[config.mk]
export PLATFORM = ihp-sg13g2
export DESIGN_NAME = mailbox_snoop
export DESIGN_NICKNAME = d
export VERILOG_FILES = /design/src/rtl/test_mon_pkg.sv /design/src/rtl/mailbox_snoop.sv
export SDC_FILE = /design/constraint.sdc
export NUM_CORES = 1
export LEC_CHECK = 0
export ABC_CLOCK_PERIOD_IN_PS = 1800
export BUFFER_PORTS_ARGS = -buffer_cell sg13g2_buf_2
export CAP_MARGIN = 15
export CORE_MARGIN = 22
export CORE_UTILIZATION = 47
export CTS_CLUSTER_SIZE = 8
export DETAILED_ROUTE_END_ITERATION = 8
export PLACE_DENSITY = 0.81
export SYNTH_ARGS = -nofsm -noshare
export SYNTH_HDL_FRONTEND = slang
export SYNTH_SLANG_ARGS = --single-unit
[constraint.sdc]
create_clock -name clk -period 1.8 [get_ports clk]
set_input_delay 0.27 -clock clk [delete_from_list [all_inputs] [get_ports clk]]
set_output_delay 0.27 -clock clk [all_outputs]
set_load 0.005 [all_outputs]
[src/rtl/test_mon_pkg.sv]
// Shared types and sizing helpers for the test mailbox monitor.
package test_mon_pkg;

  typedef enum logic [2:0] {
    S_IDLE,
    S_HOLD,
    S_RUN,
    S_CHECK,
    S_NEXT
  } test_mon_state_e;

  localparam int unsigned ADDR_VALID_DEF  = 1;
  localparam int unsigned ADDR_RESULT_DEF = 2;

  // Bits needed to hold the values 0..n inclusive.
  function automatic int unsigned cnt_width(input int unsigned n);
    return (n > 0) ? $clog2(n + 1) : 1;
  endfunction

  // Bits needed to index n items, at least one.
  function automatic int unsigned idx_width(input int unsigned n);
    return (n > 1) ? $clog2(n) : 1;
  endfunction

endpackage

[src/rtl/mailbox_snoop.sv]
// Decodes mailbox writes on the snooped data-memory write port while a test runs.
module mailbox_snoop
  import test_mon_pkg::*;
#(
  parameter int unsigned DW          = 32,
  parameter int unsigned AW          = 32,
  parameter int unsigned ADDR_VALID  = ADDR_VALID_DEF,
  parameter int unsigned ADDR_RESULT = ADDR_RESULT_DEF
) (
  input  logic          clk,
  input  logic          rst_n,
  input  logic          clear,
  input  logic          enable,
  input  logic          we,
  input  logic [AW-1:0] addr,
  input  logic [DW-1:0] wdata,
  output logic [DW-1:0] result,
  output logic          result_seen,
  output logic          complete_c
);

  logic hit_result_c;

  assign hit_result_c = enable && we && (addr == AW'(ADDR_RESULT));
  // Only a VALID write carrying exactly 1 counts as completion.
  assign complete_c   = enable && we && (addr == AW'(ADDR_VALID)) && (wdata == DW'(1));

  // Result latch: last RESULT write of the test wins.
  always_ff @(posedge clk or negedge rst_n) begin
    if (!rst_n) begin
      result      <= '0;
      result_seen <= 1'b0;
    end else if (clear) begin
      result      <= '0;
      result_seen <= 1'b0;
    end else if (hit_result_c) begin
      result      <= wdata;
      result_seen <= 1'b1;
    end
  end

endmodule

[ihp-sg13g2_excerpts/config.mk]
# Some lines of ihp-sg13g2/config.mk
# The design's config.mk overrides what is set with ?=.
export DONT_USE_CELLS += \
sg13g2_lgcp_1 \
sg13g2_sighold \
sg13g2_slgcp_1 \
sg13g2_dfrbp_2
export IO_PLACER_V ?= Metal2
export IO_PLACER_H ?= Metal3
export CORE_MARGIN ?= 17.5
export PLACE_DENSITY ?= 0.65
export MIN_ROUTING_LAYER    ?= Metal2
export MAX_ROUTING_LAYER    ?= Metal5
[ihp-sg13g2_excerpts/tech.lef]
# Some lines of ihp-sg13g2/lef/sg13g2_tech.lef
LAYER Metal2
  TYPE ROUTING ;
  DIRECTION VERTICAL ;
  PITCH 0.48 ;
  WIDTH 0.20 ;
END Metal2
LAYER Metal3
  TYPE ROUTING ;
  DIRECTION HORIZONTAL ;
  PITCH 0.42 ;
  WIDTH 0.20 ;
END Metal3
LAYER Metal4
  TYPE ROUTING ;
  DIRECTION VERTICAL ;
  PITCH 0.48 ;
  WIDTH 0.20 ;
END Metal4
LAYER Metal5
  TYPE ROUTING ;
  DIRECTION HORIZONTAL ;
  PITCH 0.42 ;
  WIDTH 0.20 ;
END Metal5
# Some lines of ihp-sg13g2/lef/sg13g2_stdcell.lef
SITE CoreSite
  CLASS CORE ;
  SIZE 0.48 BY 3.78 ;
END CoreSite
[ihp-sg13g2_excerpts/setRC.tcl]
# Some lines of ihp-sg13g2/setRC.tcl
# kohm/um and pF/um, for estimates until the routed wires are extracted.
set_layer_rc -layer Metal2 -resistance 2.53519E-03 -capacitance 1.69121E-04
set_layer_rc -layer Metal3 -resistance 1.54329E-03 -capacitance 1.82832E-04
set_layer_rc -layer Metal4 -resistance 6.31424E-04 -capacitance 1.66454E-04
set_layer_rc -layer Metal5 -resistance 6.84051E-04 -capacitance 8.57431E-05
set_wire_rc -signal -resistance 2.07259E-03 -capacitance 1.73072E-04
set_wire_rc -clock -resistance 2.48603E-03 -capacitance 1.44812E-04
[ihp-sg13g2_excerpts/cells.lib]
/* An excerpt, not the whole library; the values are those that the flow read. Cells: for some kinds
   of gate, the type with the most total area after synthesis of run 1. It also covers part of the
   worst setup path after layout of run 1. Some of that path's arcs have their delay table, with
   only the index points near the path's slews and loads. Further tables are examples, with their
   first few index points only. Everything else is left out. */
/* ihp-sg13g2/lib/sg13g2_stdcell_typ_1p20V_25C.lib */
library (sg13g2_stdcell_typ_1p20V_25C) {
  delay_model : table_lookup;
  capacitive_load_unit (1,pf);
  leakage_power_unit : "1pW";
  time_unit : "1ns";
  voltage_unit : "1V";
  input_threshold_pct_fall : 50;
  input_threshold_pct_rise : 50;
  nom_temperature : 25;
  nom_voltage : 1.2;
  output_threshold_pct_fall : 50;
  output_threshold_pct_rise : 50;
  slew_lower_threshold_pct_fall : 20;
  slew_lower_threshold_pct_rise : 20;
  slew_upper_threshold_pct_fall : 80;
  slew_upper_threshold_pct_rise : 80;
  operating_conditions (sg13g2_stdcell_typ_1p20V_25C) {
    process : 1;
    temperature : 25;
    voltage : 1.2;
  }
  lu_table_template (TIMING_DELAY_7x7ds1) {
    variable_1 : input_net_transition;
    variable_2 : total_output_net_capacitance;
  }
  power_lut_template (passive_POWER_7x1ds1) {
    variable_1 : input_transition_time;
  }
  cell (sg13g2_buf_2) {
    area : 9.072;
    pin (X) {
      direction : "output";
      function : "A";
      max_capacitance : 0.6;
      timing () {
        related_pin : "A";
        timing_sense : positive_unate;
        timing_type : combinational;
        cell_rise (TIMING_DELAY_7x7ds1) {
          index_1 ("0.0966, 0.174");
          index_2 ("0.001, 0.0468");
          values ( \
            "0.0935084, 0.164723", \
            "0.117733, 0.190429" \
          );
        }
        cell_fall (TIMING_DELAY_7x7ds1) {
          index_1 ("0.0186, 0.0966, 0.174");
          index_2 ("0.001, 0.0468");
          values ( \
            "0.0610477, 0.122568", \
            "0.0973287, 0.160149", \
            "0.121182, 0.185907" \
          );
        }
      }
    }
    pin (A) {
      direction : "input";
      capacitance : 0.00261926;
    }
  }
  cell (sg13g2_buf_8) {
    area : 23.5872;
    cell_leakage_power : 692.69;
    pin (X) {
      direction : "output";
      function : "A";
      max_capacitance : 2.4;
    }
    pin (A) {
      direction : "input";
      capacitance : 0.00856578;
    }
  }
  cell (sg13g2_dfrbpq_1) {
    area : 48.9888;
    cell_leakage_power : 510.516;
    pin (Q) {
      direction : "output";
      function : "IQ";
      max_capacitance : 0.3;
    }
    pin (CLK) {
      direction : "input";
      capacitance : 0.00276968;
      internal_power () {
        rise_power (passive_POWER_7x1ds1) {
          index_1 ("0.0186, 0.0966");
          values ( \
            "0.0110468, 0.0106605" \
          );
        }
      }
    }
    pin (D) {
      direction : "input";
      capacitance : 0.00141962;
    }
    pin (RESET_B) {
      direction : "input";
      capacitance : 0.00508666;
    }
    ff (IQ,IQN) {
      clear : "RESET_B'";
      clocked_on : "CLK";
      next_state : "D";
    }
  }
  cell (sg13g2_mux2_1) {
    area : 18.144;
    cell_leakage_power : 246.339;
    pin (X) {
      direction : "output";
      function : "(!S*A0)+(S*A1)";
      max_capacitance : 0.3;
    }
    pin (A0) {
      direction : "input";
      capacitance : 0.00278055;
    }
    pin (A1) {
      direction : "input";
      capacitance : 0.00288461;
    }
    pin (S) {
      direction : "input";
      capacitance : 0.00505031;
    }
  }
  cell (sg13g2_nand3_1) {
    area : 9.072;
    pin (Y) {
      direction : "output";
      function : "!(A*B*C)";
      max_capacitance : 0.3;
      timing () {
        related_pin : "C";
        timing_sense : negative_unate;
        timing_type : combinational;
        cell_fall (TIMING_DELAY_7x7ds1) {
          index_1 ("0.0186, 0.0966, 0.174");
          index_2 ("0.001, 0.0234");
          values ( \
            "0.0571511, 0.192513", \
            "0.0828929, 0.223763", \
            "0.099889, 0.250183" \
          );
        }
      }
    }
    pin (A) {
      direction : "input";
      capacitance : 0.00287977;
    }
    pin (B) {
      direction : "input";
      capacitance : 0.00300949;
    }
    pin (C) {
      direction : "input";
      capacitance : 0.00297917;
    }
  }
  cell (sg13g2_nor2b_1) {
    area : 9.072;
    cell_leakage_power : 130.258;
    pin (Y) {
      direction : "output";
      function : "!(A+!B_N)";
      max_capacitance : 0.3;
    }
    pin (A) {
      direction : "input";
      capacitance : 0.00292348;
    }
    pin (B_N) {
      direction : "input";
      capacitance : 0.00226593;
    }
  }
  cell (sg13g2_nor4_1) {
    area : 10.8864;
    pin (Y) {
      direction : "output";
      function : "!(A+B+C+D)";
      max_capacitance : 0.3;
      timing () {
        related_pin : "A";
        timing_sense : negative_unate;
        timing_type : combinational;
        cell_rise (TIMING_DELAY_7x7ds1) {
          index_1 ("0.0186, 0.0966, 0.174");
          index_2 ("0.001, 0.0234");
          values ( \
            "0.11587, 0.382602", \
            "0.141161, 0.408673", \
            "0.158012, 0.427982" \
          );
        }
      }
    }
    pin (A) {
      direction : "input";
      capacitance : 0.00298675;
    }
    pin (B) {
      direction : "input";
      capacitance : 0.003003;
    }
    pin (C) {
      direction : "input";
      capacitance : 0.00297233;
    }
    pin (D) {
      direction : "input";
      capacitance : 0.00283259;
    }
  }
  cell (sg13g2_or4_1) {
    area : 14.5152;
    pin (X) {
      direction : "output";
      function : "(A+B+C+D)";
      max_capacitance : 0.3;
      timing () {
        related_pin : "C";
        timing_sense : positive_unate;
        timing_type : combinational;
        cell_fall (TIMING_DELAY_7x7ds1) {
          index_1 ("0.0966, 0.174");
          index_2 ("0.001, 0.0234");
          values ( \
            "0.191865, 0.279143", \
            "0.213231, 0.301363" \
          );
        }
      }
    }
    pin (A) {
      direction : "input";
      capacitance : 0.00258785;
    }
    pin (B) {
      direction : "input";
      capacitance : 0.00249715;
    }
    pin (C) {
      direction : "input";
      capacitance : 0.00246439;
    }
    pin (D) {
      direction : "input";
      capacitance : 0.00238229;
    }
  }
}
; ---- Yosys cells after proc, flatten, opt, wreduce, memory -nomap -nowiden
; Index checks and enable logic that the tools add are counted.
[totals]
out_inout_bits = 34
ff_bits = 33
wordCells = 14
[classes]
n_mux = 4
n_eq_ne = 3
n_reduce_logical = 5
[op_table]
columns = operator, count
row1 = 32-bit by 1-bit == test with 1-bit output (second input constant), 2
row2 = 32-bit two-way mux, 2
row3 = 32-bit by 2-bit == test with 1-bit output (second input constant), 1
row4 = 1-bit logical AND, 4
row5 = 1-bit two-way mux, 2
row6 = 2-bit nonzero test, 1

; ---- Logic depth before layout (Yosys ltp)
; Gate-level depths: netlist of run 1.
[logic_depth]
word_depth = 4
depth_mapped = 5
mapped_depth_nobuf = 4

; ---- Worst setup path after synthesis of run 1
; OpenSTA, ideal clock, no wires.
[synth_timing]
path_type = input to register
startpoint = in addr[29]
endpoint = reg result[0]
path_stages = 5
t_arrival_ns = 1.267
setup_slack_ns = 0.411
t_required_ns = 1.678
setup_ns = 0.122
path_cell_list = nor4_2 nand4_1 nor4_2 buf_8 mux2_1
[synth_between]
elab_chain_cells = 3
[synth_rtl]
columns = item, line_no
row1 = start: declaration, mailbox_snoop.sv:15  ; input logic [AW-1:0] addr,
row2 = 32-bit by 2-bit == test with 1-bit output, mailbox_snoop.sv:24  ; assign hit_result_c = enable && we && (addr == AW'(ADDR_RESULT));
row3 = 1-bit logical AND, mailbox_snoop.sv:24
row4 = 2-bit nonzero test (no source line), n/a
row5 = end signal: assignment, mailbox_snoop.sv:37  ; result <= wdata;
row6 = end: declaration, mailbox_snoop.sv:17  ; output logic [DW-1:0] result,
; No other way between the ends.
; A chain may end at the register's enable or synchronous reset.

; ---- Worst setup path in the final report of run 1
[layout_timing]
startpoint = in addr[6]
endpoint = out complete_c
[layout_between]
elab_chain_cells = 3
[layout_rtl]
columns = item, line_no
row1 = 32-bit by 1-bit == test with 1-bit output, mailbox_snoop.sv:26  ; assign complete_c = enable && we && (addr == AW'(ADDR_VALID)) && (wdata == DW'(1));
row2 = 1-bit logical AND (2 in series), mailbox_snoop.sv:26
row3 = end: declaration, mailbox_snoop.sv:19  ; output logic complete_c
; No other way between the ends.

; ---- Cells and area after synthesis of run 1, for the excerpt's cell types
[synth_cell_usage]
columns = cell_type, count, total_area_um2
row1 = dfrbpq_1, 33, 1616.6
row2 = nor2b_1, 63, 571.5
row3 = mux2_1, 30, 544.3
row4 = nor4_1, 12, 130.6
row5 = buf_8, 3, 70.8
row6 = or4_1, 3, 43.5
row7 = nand3_1, 3, 27.2
row8 = other types (9), 23, 257.6
row9 = total, 170, 3262.3

; ---- Cell delays on the worst setup path of the routed design of run 1
; With extracted wires. A load is pins plus wire; the timer also models wire resistance, so a delay can differ from the table's value at that load.
[layout_launch]
path_type = input to output
input_arrival_ns = 0.2700
[layout_path_arcs]
columns = cell_type, pins, edge_in_out, input_wire_delay_ns, input_slew_ns, load_pF, cell_delay_ns, t_out_ns
row1 = buf_2, A->X, fall->fall, 0.0000, 0.0001, 0.0041, 0.0566, 0.3266
row2 = nor4_1, A->Y, fall->rise, 0.0000, 0.0194, 0.0040, 0.1512, 0.4779
row3 = nand3_1, C->Y, rise->fall, 0.0000, 0.1286, 0.0164, 0.1893, 0.6672
row4 = or4_1, C->X, fall->fall, 0.0002, 0.1583, 0.0033, 0.2179, 0.8854
row5 = nor4_1, A->Y, fall->rise, 0.0000, 0.0437, 0.0054, 0.1760, 1.0614
row6 = buf_2, A->X, rise->rise, 0.0001, 0.1542, 0.0124, 0.1295, 1.1909
[layout_path_end]
t_arrival_ns = 1.1912
t_required_ns = 1.5300
setup_slack_ns = 0.3388

==> key figures, run 1 <==
Layout
  • Nets: roughly 360
  • Area growth syn-to-layout: 34.82%
  • N_diodes: 0
  • Share of layout cells above drive strength 1: about 41%
  • Design area: between 4000 and 5000 sq um

CTS
  • CTS hold repair buffers: 0
  • Clock Tree Buf Depth: 2
  • Clock sink count: 33
  • H-Tree Depth: 3
  • Root buf cell: buf_4
  • CTS resizes: 0
  • Clock Latency Late Sink: between 200 and 250 ps
  • Clock Pin Slew Worst Setup and Hold Paths: roughly 40 ps
  • CTS tree: built
  • Post-CTS Repair Setup Buffers: 0
  • Total CTS buffers: 9

Global route
  • GRT Util Overall: 6.989%
  • First-pass GRT wire length: between 10000 and 15000 um
  • Metal3 global-route usage: between 10% and 20%
  • Metal4 usage: 0%
  • Number of global-route vias before repair: about 1700
  • Antenna violations before repair: 0
  • Largest net degree at the start of global routing: 9
  • GRT Max-Usage Layer: Metal2
  • Grt ovf: 0
  • Metal2 Track Usage GR: between 10% and 20%

Logic synthesis
  • Top cells by area, synth: dfrbpq_1, nor2b_1, mux2_1
  • Synth Instances: 170
  • YS warnings: 1
  • Unique masters post-synth: 16
  • Syn Area/Cell: approximately 19 sq um
  • Seq/Total Area, Yosys: about half
  • Syn nets: 239
  • Synthesized flop and latch total: 33
  • Share of the synthesized area in the top cell type: 49.56%
  • Post-Syn Area: 3262 sq um
  • Cell taking the most area after synthesis: dfrbpq_1

Pwr
  • Pwr/cell area: ~340 nW/um^2
  • Max IR drop VDD: around 0.0024 V
  • Power, Total: approximately 1.5 mW
  • Lkg Pwr: around 160 nW

STA
  • Final setup skew: 0 ps
  • Fin. Hold Viols: 0
  • Final period util: around four fifths
  • Post-layout min period: 1461 ps
  • Pins over their fanout limit: 0
  • Max frequency: slightly below 700 MHz
  • Max_slew headroom: roughly nine tenths
  • Setup violators final: 0
  • Slew Limit Fails: 0
  • Total negative slack: 0 ps
  • Slew at the pin closest to its max-slew limit: between 200 and 250 ps
  • RSZ-0062 raised after global routing: no

Setup path
  • CP startpoint kind: input pin
  • Critical Path AT: ~1200 ps
  • Crit Path Max Fanout: 3
  • Critical Path RT: around 1500 ps
  • Worst-case reg-to-reg path depth: 2
  • Critical path class: in2out
  • CP Capture Type: output port

Routing
  • WL Metal2: 4133 um
  • Post-route ant nets: 0
  • Iter 0 DRT Violations: 46
  • Drt drc: 0
  • Final WL: 8096 um
  • WL Metal3: a little under 4000 um
  • Drt pass-1 iters: 4
  • Routed len/inst: roughly 27 um
  • Metal4 wire len: 23 um
  • Vias per inst: around 5.2
  • Vias: 1540

Outcome
  • Outcome: finished clean

Floorplanning
  • Initial Utilization: 49.49%
  • Die Wd: 127.3 um
  • # IOs: just over 100
  • Core box area: between 6000 and 7000 sq um
  • Tapcells: 0
  • Std cell rows: 21
  • Die ar.: around 16000 sq um
  • Die height: between 100 and 150 um

Worst hold path
  • Worst hold-check path type: in2async

Placement
  • Detail Placement HPWL: 6894 um
  • Gpl congestion: slightly above 0.6
  • Placed inst area: around 4200 sq um
  • Port Buf Inserts: about 100

Flow run
  • Max_cap viols: 0
[layer usage]
metal	vias to the layer above	part of all wire, %
Metal5	-	0
Metal4	0	0.28
Metal3	6	49
Metal2	673	51
Metal1	861	-
[cell type report]
class | count | area, sq um
clock inverter | 7 | 38.10
sequential | 33 | 1617
inverter | 3 | 16.33
clock buffer | 9 | 130.6
fill | 349 | 2194
multi-input combinational | 124 | 1508
timing repair buffer | 123 | 1089
[worst max-delay path: stages]
cell and delay, ps:
buf_2 60, nor4_1 150, nand3_1 190, or4_1 220
nor4_1 180, buf_2 130
[where the power goes]
group	internal (mW)	switching, mW	total (mW)
clock network	0.195	0.183	0.378
logic	0.0604	0.0492	0.110
registers	0.989	0.0000000000168	0.989
[cell families (layout without fill, tap and decap cells)]
logic type      after synthesis  in the layout  share of synthesized area [%]
simple gates                 91             91                          28.03
flops                        33             33                          49.56
mux                          32             32                          17.91
buf+inv                      13            142                          4.227
compound gates                1              1                         0.2781
[state kept, by name, indices dropped and copies added, names as in the netlist]
register,count
result,32
result_seen,1
[path summary, 6_finish.rpt]
kind	to	startpoint	slack [ps]
max	complete_c	addr[6]	340
min	result[28]$_DFFE_PN0P_	rst_n	250
max reg2reg	result[20]$_DFFE_PN0P_	result[20]$_DFFE_PN0P_	1270
min reg2reg	result_seen$_DFFE_PN0P_	result_seen$_DFFE_PN0P_	300
max in group asynchronous	result[6]$_DFFE_PN0P_	rst_n	1090
min in group clk	result_seen$_DFFE_PN0P_	result_seen$_DFFE_PN0P_	300
[through the flow]
| step | std cells | hold WS (ps) | utilization (%) | worst slack, ps |
|---|---|---|---|---|
| 4_1_cts | 299 | 235.4 | 66.72 | 349.8 |
| 6_report | 299 | 247.4 | 66.72 | 338.8 |
| 3_5_place_dp | 283 | 287.0 | 64.16 | 238.9 |
| 3_3_place_gp | 283 | 282.4 | 64.16 | 283.3 |
| 2_1_floorplan | 170 | 277.5 | - | 411.1 |
| 5_1_grt | 299 | 234.8 | 66.72 | 296.8 |
[synthesized netlist by cell type]
library cell,count
a21oi_1,1
buf_1,7
buf_8,3
dfrbpq_1,33
inv_1,3
mux2_1,30
mux2_2,2
nand2_1,1
nand3_1,3
nand4_1,2
nor2_1,2
nor2b_1,63
nor4_1,12
nor4_2,4
or2_2,1
or4_1,3
[layout by cell type, fill, tap and decap left out]
cell,n
dfrbpq_1,33
inv_1,10
nor2b_1,63
nand2_1,1
nor2_1,2
a21oi_1,1
or4_1,3
buf_2,108
mux2_1,30
nor4_1,12
nand3_1,3
nor4_2,4
or2_2,1
nand4_1,2
mux2_2,2
buf_4,9
buf_1,15
No activity file was read; power rests on OpenSTA's default activity.
==> inputs of run 2 (changes only) <==
--- a/config.mk
+++ b/config.mk
@@ -5,7 +5,7 @@
 export SDC_FILE = /design/constraint.sdc
 export NUM_CORES = 1
 export LEC_CHECK = 0
-export ABC_CLOCK_PERIOD_IN_PS = 1800
+export ABC_CLOCK_PERIOD_IN_PS = 1500
 export BUFFER_PORTS_ARGS = -buffer_cell sg13g2_buf_2
 export CAP_MARGIN = 15
 export CORE_MARGIN = 22
==> constraint.sdc (replaced) <==
create_clock -name clk -period 1.5 [get_ports clk]
set_input_delay 0.225 -clock clk [delete_from_list [all_inputs] [get_ports clk]]
set_output_delay 0.225 -clock clk [all_outputs]
set_load 0.005 [all_outputs]
==> run 2 against run 1 <==
Compared with the run above: largest power group unchanged; largest cell class unchanged; combinational power rose by 17%; flip-flop and latch count did not move; routed wire length fell by 1.9%; via count fell by 1.6%.
==> key figures, run 2 (synthesis gave the netlist of run 1 again) <==
Floorplanning
  • Tapcells: 0 (unchanged)
  • Die height: 127.3 um (unchanged)
  • # IOs: 103 (unchanged)
  • Die Wd: 127.3 um (unchanged)
  • Die ar.: 16210 sq um (unchanged)
  • Std cell rows: 21 (unchanged)
  • Core box area: 6592 sq um (unchanged)
  • Initial Utilization: 49.49% (unchanged)

Placement
  • Port Buf Inserts: 102 (unchanged)
  • Gpl congestion: 0.6203 (about the same)
  • Detail Placement HPWL: 6848 um (-0.66%)
  • Inst Count DP: 284 (+0.35%)
  • Placed inst area: 4244 sq um (+0.34%)

Pwr
  • Pwr/cell area: 398.5 nW/um^2 (+19%)
  • Lkg Pwr: 161.4 nW (+0.20%)
  • Max IR drop VDD: 0.004253 V (+74%)

Routing
  • Iter 0 DRT Violations: 25 (-46%)
  • Vias per inst: 5.053 (-1.9%)
  • Vias: 1516 (-1.6%)
  • Drt pass-1 iters: 6 (+2)
  • Routed len/inst: 26.47 um (-2.2%)
  • Final WL: 7942 um (-1.9%)
  • Drt drc: 0 (unchanged)
  • Post-route ant nets: 0 (unchanged)

Layout
  • Most frequent cells in the layout: buf_2, nor2b_1, dfrbpq_1
  • Fin cells: 300 (+0.33%)
  • Design area: 4413 sq um (+0.33%)
  • Max reg flops: 32 (unchanged)
  • Most common library cell in the layout ignoring fill and taps: buf_2
  • Largest regs: result: 32 flops, result_seen: 1 flops
  • Share of layout cells above drive strength 1: 40.67% (-0.80 points)
  • Fin util: 66.94% (+0.22 points)
  • Nets: 364 (+0.28%)
  • N_diodes: 0 (unchanged)
  • Biggest register: result
  • Area growth syn-to-layout: 35.26%

Setup path
  • Kind of cell adding the most delay to the critical path: simple AND/OR/NAND/NOR gates
  • CP Buf/Inv Count: 2 (unchanged)
  • CP startpoint kind: input pin
  • CP Capture Type: output port
  • R2R Setup Slk: 950 ps (-320 ps)
  • Max stage delay on crit path: 230 ps (about the same)
  • Worst path cell trace: buf_2 > nor4_1 > nand3_1 > or4_1 > nor4_1 > buf_2
  • Critical Path RT: 1270 ps (-260 ps)
  • Critical path class: in2out
  • Critical Path AT: 1130 ps (-60 ps)
  • Crit Path Max Fanout: 3 (unchanged)
  • Crit-path slowest cell: or4_1

Global route
  • Number of global-route vias before repair: 1746 (+1.0%)
  • First-pass GRT wire length: 11870 um (-0.49%)
  • GRT Util Overall: 7.002% (+0.013 points)
  • Grt ovf: 0 (unchanged)
  • Antenna violations before repair: 0 (unchanged)
  • Largest net degree at the start of global routing: 9 (unchanged)

STA
  • Setup violators final: 0 (unchanged)
  • Max frequency: ~740 MHz
  • RSZ-0062 raised after global routing: no
  • Final setup skew: 0 ps (unchanged)
  • Final period util: between 90% and 100%
  • Slew at the pin closest to its max-slew limit: 228.3 ps (+5.730 ps)
  • Total negative slack: 0 ps (unchanged)
  • Slew Limit Fails: 0 (unchanged)
  • Max_slew headroom: 90.89% (-0.23 points)
  • Post-layout min period: 1360 ps
  • Fin. Hold Viols: 0 (unchanged)
  • Pins over their fanout limit: 0 (unchanged)

CTS
  • CTS resizes: 0 (unchanged)
  • Post-CTS Repair Setup Buffers: 0 (unchanged)
  • CTS tree: built
  • Clock Latency Late Sink: 220 ps (about the same)
  • Clock Tree Buf Depth: 2 (unchanged)
  • Total CTS buffers: 9 (unchanged)
  • Root buf cell: buf_4
  • CTS hold repair buffers: 0 (unchanged)
  • Clock Pin Slew Worst Setup and Hold Paths: 40 ps (about the same)
  • H-Tree Depth: 3 (unchanged)
  • Clock sink count: 33 (unchanged)

Outcome
  • Outcome: finished clean

Worst hold path
  • Worst hold-check path type: in2async

Flow run
  • Max_cap viols: 0 (unchanged)
[run 2: layout make-up]
type | count | area, sq um
inverters | 3 | 16.33
multi-input cells | 124 | 1508
flip-flops and latches | 33 | 1617
fillers | 337 | 2179
repair buffers | 124 | 1103
clock buffers | 9 | 130.6
clock inverters | 7 | 38.10
[run 2: power by group]
group / internal (mW) / switching [mW]
Clock: 0.233 / 0.209
Combinational: 0.0718 / 0.0571
Sequential: 1.19 / 0.0000000000212
Total: 1.49 / 0.266
[run 2: layer usage]
layer / routed length, um / share of wire [%] / global-route usage, % / up-vias
Metal1: - / - / - / 867
Metal2: 3891 / 49 / 15.93 / 637
Metal3: 3945 / 50 / 12.34 / 12
Metal4: 106 / 1.3 / 0.1470 / 0
Metal5: 0 / 0 / 0 / -
[run 2: worst register-to-register path, stage delays in order (launching register included)]
cell and delay [ps]:
dfrbpq_1 200, nor2b_1 120, mux2_1 120
[run 2: worst paths after layout]
path	startpoint	to	cells after the start
worst max-delay path	addr[6]	complete_c	6
worst min-delay path	rst_n	result[1]$_DFFE_PN0P_	1
worst max register to register	result[27]$_DFFE_PN0P_	result[27]$_DFFE_PN0P_	2
worst min register to register	result_seen$_DFFE_PN0P_	result_seen$_DFFE_PN0P_	2
max in group asynchronous	rst_n	result[17]$_DFFE_PN0P_	2
min in group clk	wdata[14]	result[14]$_DFFE_PN0P_	3
[run 2: through the flow]
stage	hold slack, ps	total power [mW]	setup slack (ps)
CTS	251.7	1.768	130.6
global route	239.4	1.820	66.31
finish	257.4	1.759	140.0
global placement	276.4	1.328	51.62
detailed placement	303.6	1.330	22.99
floorplan	277.5	1.243	156.1
==> inputs of run 3 (changes only) <==
--- a/config.mk
+++ b/config.mk
@@ -5,7 +5,7 @@
 export SDC_FILE = /design/constraint.sdc
 export NUM_CORES = 1
 export LEC_CHECK = 0
-export ABC_CLOCK_PERIOD_IN_PS = 1500
+export ABC_CLOCK_PERIOD_IN_PS = 1370
 export BUFFER_PORTS_ARGS = -buffer_cell sg13g2_buf_2
 export CAP_MARGIN = 15
 export CORE_MARGIN = 22
@@ -13,6 +13,7 @@
 export CTS_CLUSTER_SIZE = 8
 export DETAILED_ROUTE_END_ITERATION = 8
 export PLACE_DENSITY = 0.81
+export RECOVER_POWER = 25
 export SYNTH_ARGS = -nofsm -noshare
 export SYNTH_HDL_FRONTEND = slang
 export SYNTH_SLANG_ARGS = --single-unit
==> constraint.sdc (replaced) <==
create_clock -name clk -period 1.37 [get_ports clk]
set_input_delay 0.2055 -clock clk [delete_from_list [all_inputs] [get_ports clk]]
set_output_delay 0.2055 -clock clk [all_outputs]
set_load 0.005 [all_outputs]
==> run 3 against run 2 <==
Compared with the run above: via count up 3.6%; first-iteration DRC count increased to 2.5 times the previous value; critical path type unchanged; register-to-register slack got worse by 110 ps.
==> key figures, run 3 (synthesis gave the netlist of run 1 again) <==
Outcome
  • Outcome: finished clean

STA
  • RSZ-0062 raised after global routing: no
  • Slew at the pin closest to its max-slew limit: 244.5 ps (+16.16 ps)
  • Max frequency: a little under 800 MHz
  • Post-layout min period: between 1000 and 1500 ps
  • Setup violators final: 0 (unchanged)
  • Max_slew headroom: 90.25% (-0.64 points)
  • Slew Limit Fails: 0 (unchanged)
  • Final setup skew: 0 ps (unchanged)
  • Final period util: roughly 95%
  • Pins over their fanout limit: 0 (unchanged)
  • Fin. Hold Viols: 0 (unchanged)

Pwr
  • Max IR drop VDD: 0.003500 V (-18%)
  • Power, Total: 1.933 mW (+9.9%)
  • Lkg Pwr: 159.2 nW (-1.4%)
  • Pwr/cell area: 431.4 nW/um^2 (+8.3%)

Flow run
  • Max_cap viols: 0 (unchanged)

Setup path
  • Setup crit end: complete_c
  • Critical Path AT: 1090 ps (-40 ps)
  • R2r endpoint: result[25]$_DFFE_PN0P_
  • Critical Path RT: 1160 ps (-110 ps)
  • Crit-path slowest cell: nand4_1
  • Kind of cell adding the most delay to the critical path: simple AND/OR/NAND/NOR gates
  • CP startpoint kind: input pin
  • Crit Path Max Fanout: 2 (-1)
  • CP Buf/Inv Count: 3 (+1)
  • WP depth: 7 (+1)
  • Critical path class: in2out
  • Max stage delay on crit path: 160 ps (-70 ps)
  • Worst path cell trace: buf_2 > nor4_2 > nand4_1 > buf_1 > or2_2 > nor4_1 > buf_2
  • Most frequent CP cell: buf_2
  • CP Capture Type: output port
  • R2R Path Start: result[25]$_DFFE_PN0P_
  • Crit path launch: addr[25]
  • R2R Setup Slk: 840 ps (-110 ps)
  • Worst-case reg-to-reg path depth: 2 (unchanged)

Layout
  • Filler cell count: 328 (-2.7%)
  • Max reg flops: 32 (unchanged)
  • Sequential cell area: 1617 sq um (unchanged)
  • Multi-input gate area: 1519 sq um (+0.72%)
  • Fin util: 67.99% (+1.0 points)
  • Area growth syn-to-layout: 37.37%
  • Largest regs: result: 32 flops, result_seen: 1 flops
  • Share of layout cells above drive strength 1: 40.46% (-0.21 points)
  • Most frequent cells in the layout: buf_2, nor2b_1, dfrbpq_1
  • Nets: 368 (+1.1%)
  • Most common library cell in the layout ignoring fill and taps: buf_2
  • N_diodes: 0 (unchanged)
  • Biggest register: result

Floorplanning
  • Die Wd: 127.3 um (unchanged)
  • Core box area: 6592 sq um (unchanged)
  • Die ar.: 16210 sq um (unchanged)
  • Initial Utilization: 49.49% (unchanged)
  • # IOs: 103 (unchanged)
  • Std cell rows: 21 (unchanged)
  • Tapcells: 0 (unchanged)
  • Die height: 127.3 um (unchanged)

Global route
  • Number of global-route vias before repair: 1745 (-0.057%)
  • Largest net degree at the start of global routing: 9 (unchanged)
  • GRT Util Overall: 6.741% (-0.26 points)
  • GRT Max-Usage Layer: Metal2
  • Metal2 Track Usage GR: 15.37% (-0.56 points)
  • Antenna violations before repair: 0 (unchanged)
  • Metal4 usage: 0% (-0.15 points)
  • Grt ovf: 0 (unchanged)
  • First-pass GRT wire length: 11620 um (-2.1%)
  • Metal3 global-route usage: 11.96% (-0.38 points)

CTS
  • H-Tree Depth: 3 (unchanged)
  • CTS hold repair buffers: 0 (unchanged)
  • Clock sink count: 33 (unchanged)
  • Clock Pin Slew Worst Setup and Hold Paths: 40 ps (about the same)
  • CTS tree: built
  • Clock Tree Buf Depth: 2 (unchanged)
  • Total CTS buffers: 9 (unchanged)
  • Clock Latency Late Sink: 220 ps (about the same)
  • Root buf cell: buf_4

Routing
  • Iter 0 DRT Violations: 63 (+150%)
  • Drt drc: 0 (unchanged)
  • Final WL: 7929 um (-0.16%)
  • Routed len/inst: 26.08 um (-1.5%)
  • Drt pass-1 iters: 4 (-2)
  • Vias: 1570 (+3.6%)
  • Vias per inst: 5.164 (+2.2%)
  • Post-route ant nets: 0 (unchanged)

Placement
  • Detail Placement HPWL: 6782 um (-0.97%)
  • Gpl congestion: 0.6292 (+1.4%)
  • Port Buf Inserts: 102 (unchanged)

Worst hold path
  • Worst hold-check path type: in2reg
==> run 3: cell types whose count changed in the layout (fill, tap and decap cells not counted), sizes merged <==
| cell | previous run | this run |
|---|---|---|
| buf | 133 | 137 |
==> run 3: report_power, final <==
part,internal [mW],switching [mW]
sequential,1.30,0.0000000000216
combinational,0.0793,0.0642
clock,0.256,0.235
==> run 3: final cells by class <==
type                            count  area share (%)
Clock buffer                        9           2.915
Clock inverter                      7          0.8502
Inverter                            3          0.3644
Multi-Input combinational cell    124           33.89
Sequential cell                    33           36.07
Timing Repair Buffer              128           25.91
==> run 3: routing by layer <==
metal   routed length (um)  vias to the layer above
Metal1                   -                      873
Metal2                3985                      689
Metal3                3903                        8
Metal4                  40                        0
Metal5                   0                        -
==> run 3: worst min-delay path by stage <==
stage                       startpoint                       to  slack (ps)  cells after the start
2_1_floorplan  result_seen$_DFFE_PN0P_  result_seen$_DFFE_PN0P_         280                      2
3_3_place_gp   result_seen$_DFFE_PN0P_  result_seen$_DFFE_PN0P_         280                      2
3_5_place_dp   result_seen$_DFFE_PN0P_  result_seen$_DFFE_PN0P_         290                      2
4_1_cts                          rst_n   result[24]$_DFFE_PN0P_         200                      1
5_1_grt                       wdata[4]    result[4]$_DFFE_PN0P_         240                      3
6_report                         clear   result[27]$_DFFE_PN0P_         240                      3
==> run 3: stage by stage <==
| stage | cell area (sq um) | worst slack [ps] | std cells | hold slack (ps) | setup TNS [ps] |
|---|---|---|---|---|---|
| 3_3_place_gp | 4289 | 8.580 | 286 | 276.5 | 0 |
| 3_5_place_dp | 4289 | -23.83 | 286 | 287.0 | -103.5 |
| 6_report | 4482 | 74.00 | 304 | 235.9 | 0 |
| 4_1_cts | 4458 | 27.80 | 302 | 204.0 | 0 |
| 5_1_grt | 4482 | 18.01 | 304 | 238.6 | 0 |
| 2_1_floorplan | 3262 | 45.59 | 170 | 277.5 | 0 |
==> run 3: worst register-to-register path, stage by stage (launching register included) <==
cell and delay [ps]:
dfrbpq_1 190, nor2b_1 110, mux2_1 110
==> run 3: repair_timing <==
item                       CTS  global route
setup buffers                0             2
setup endpoints to repair    0             1
gates resized for setup      0             1
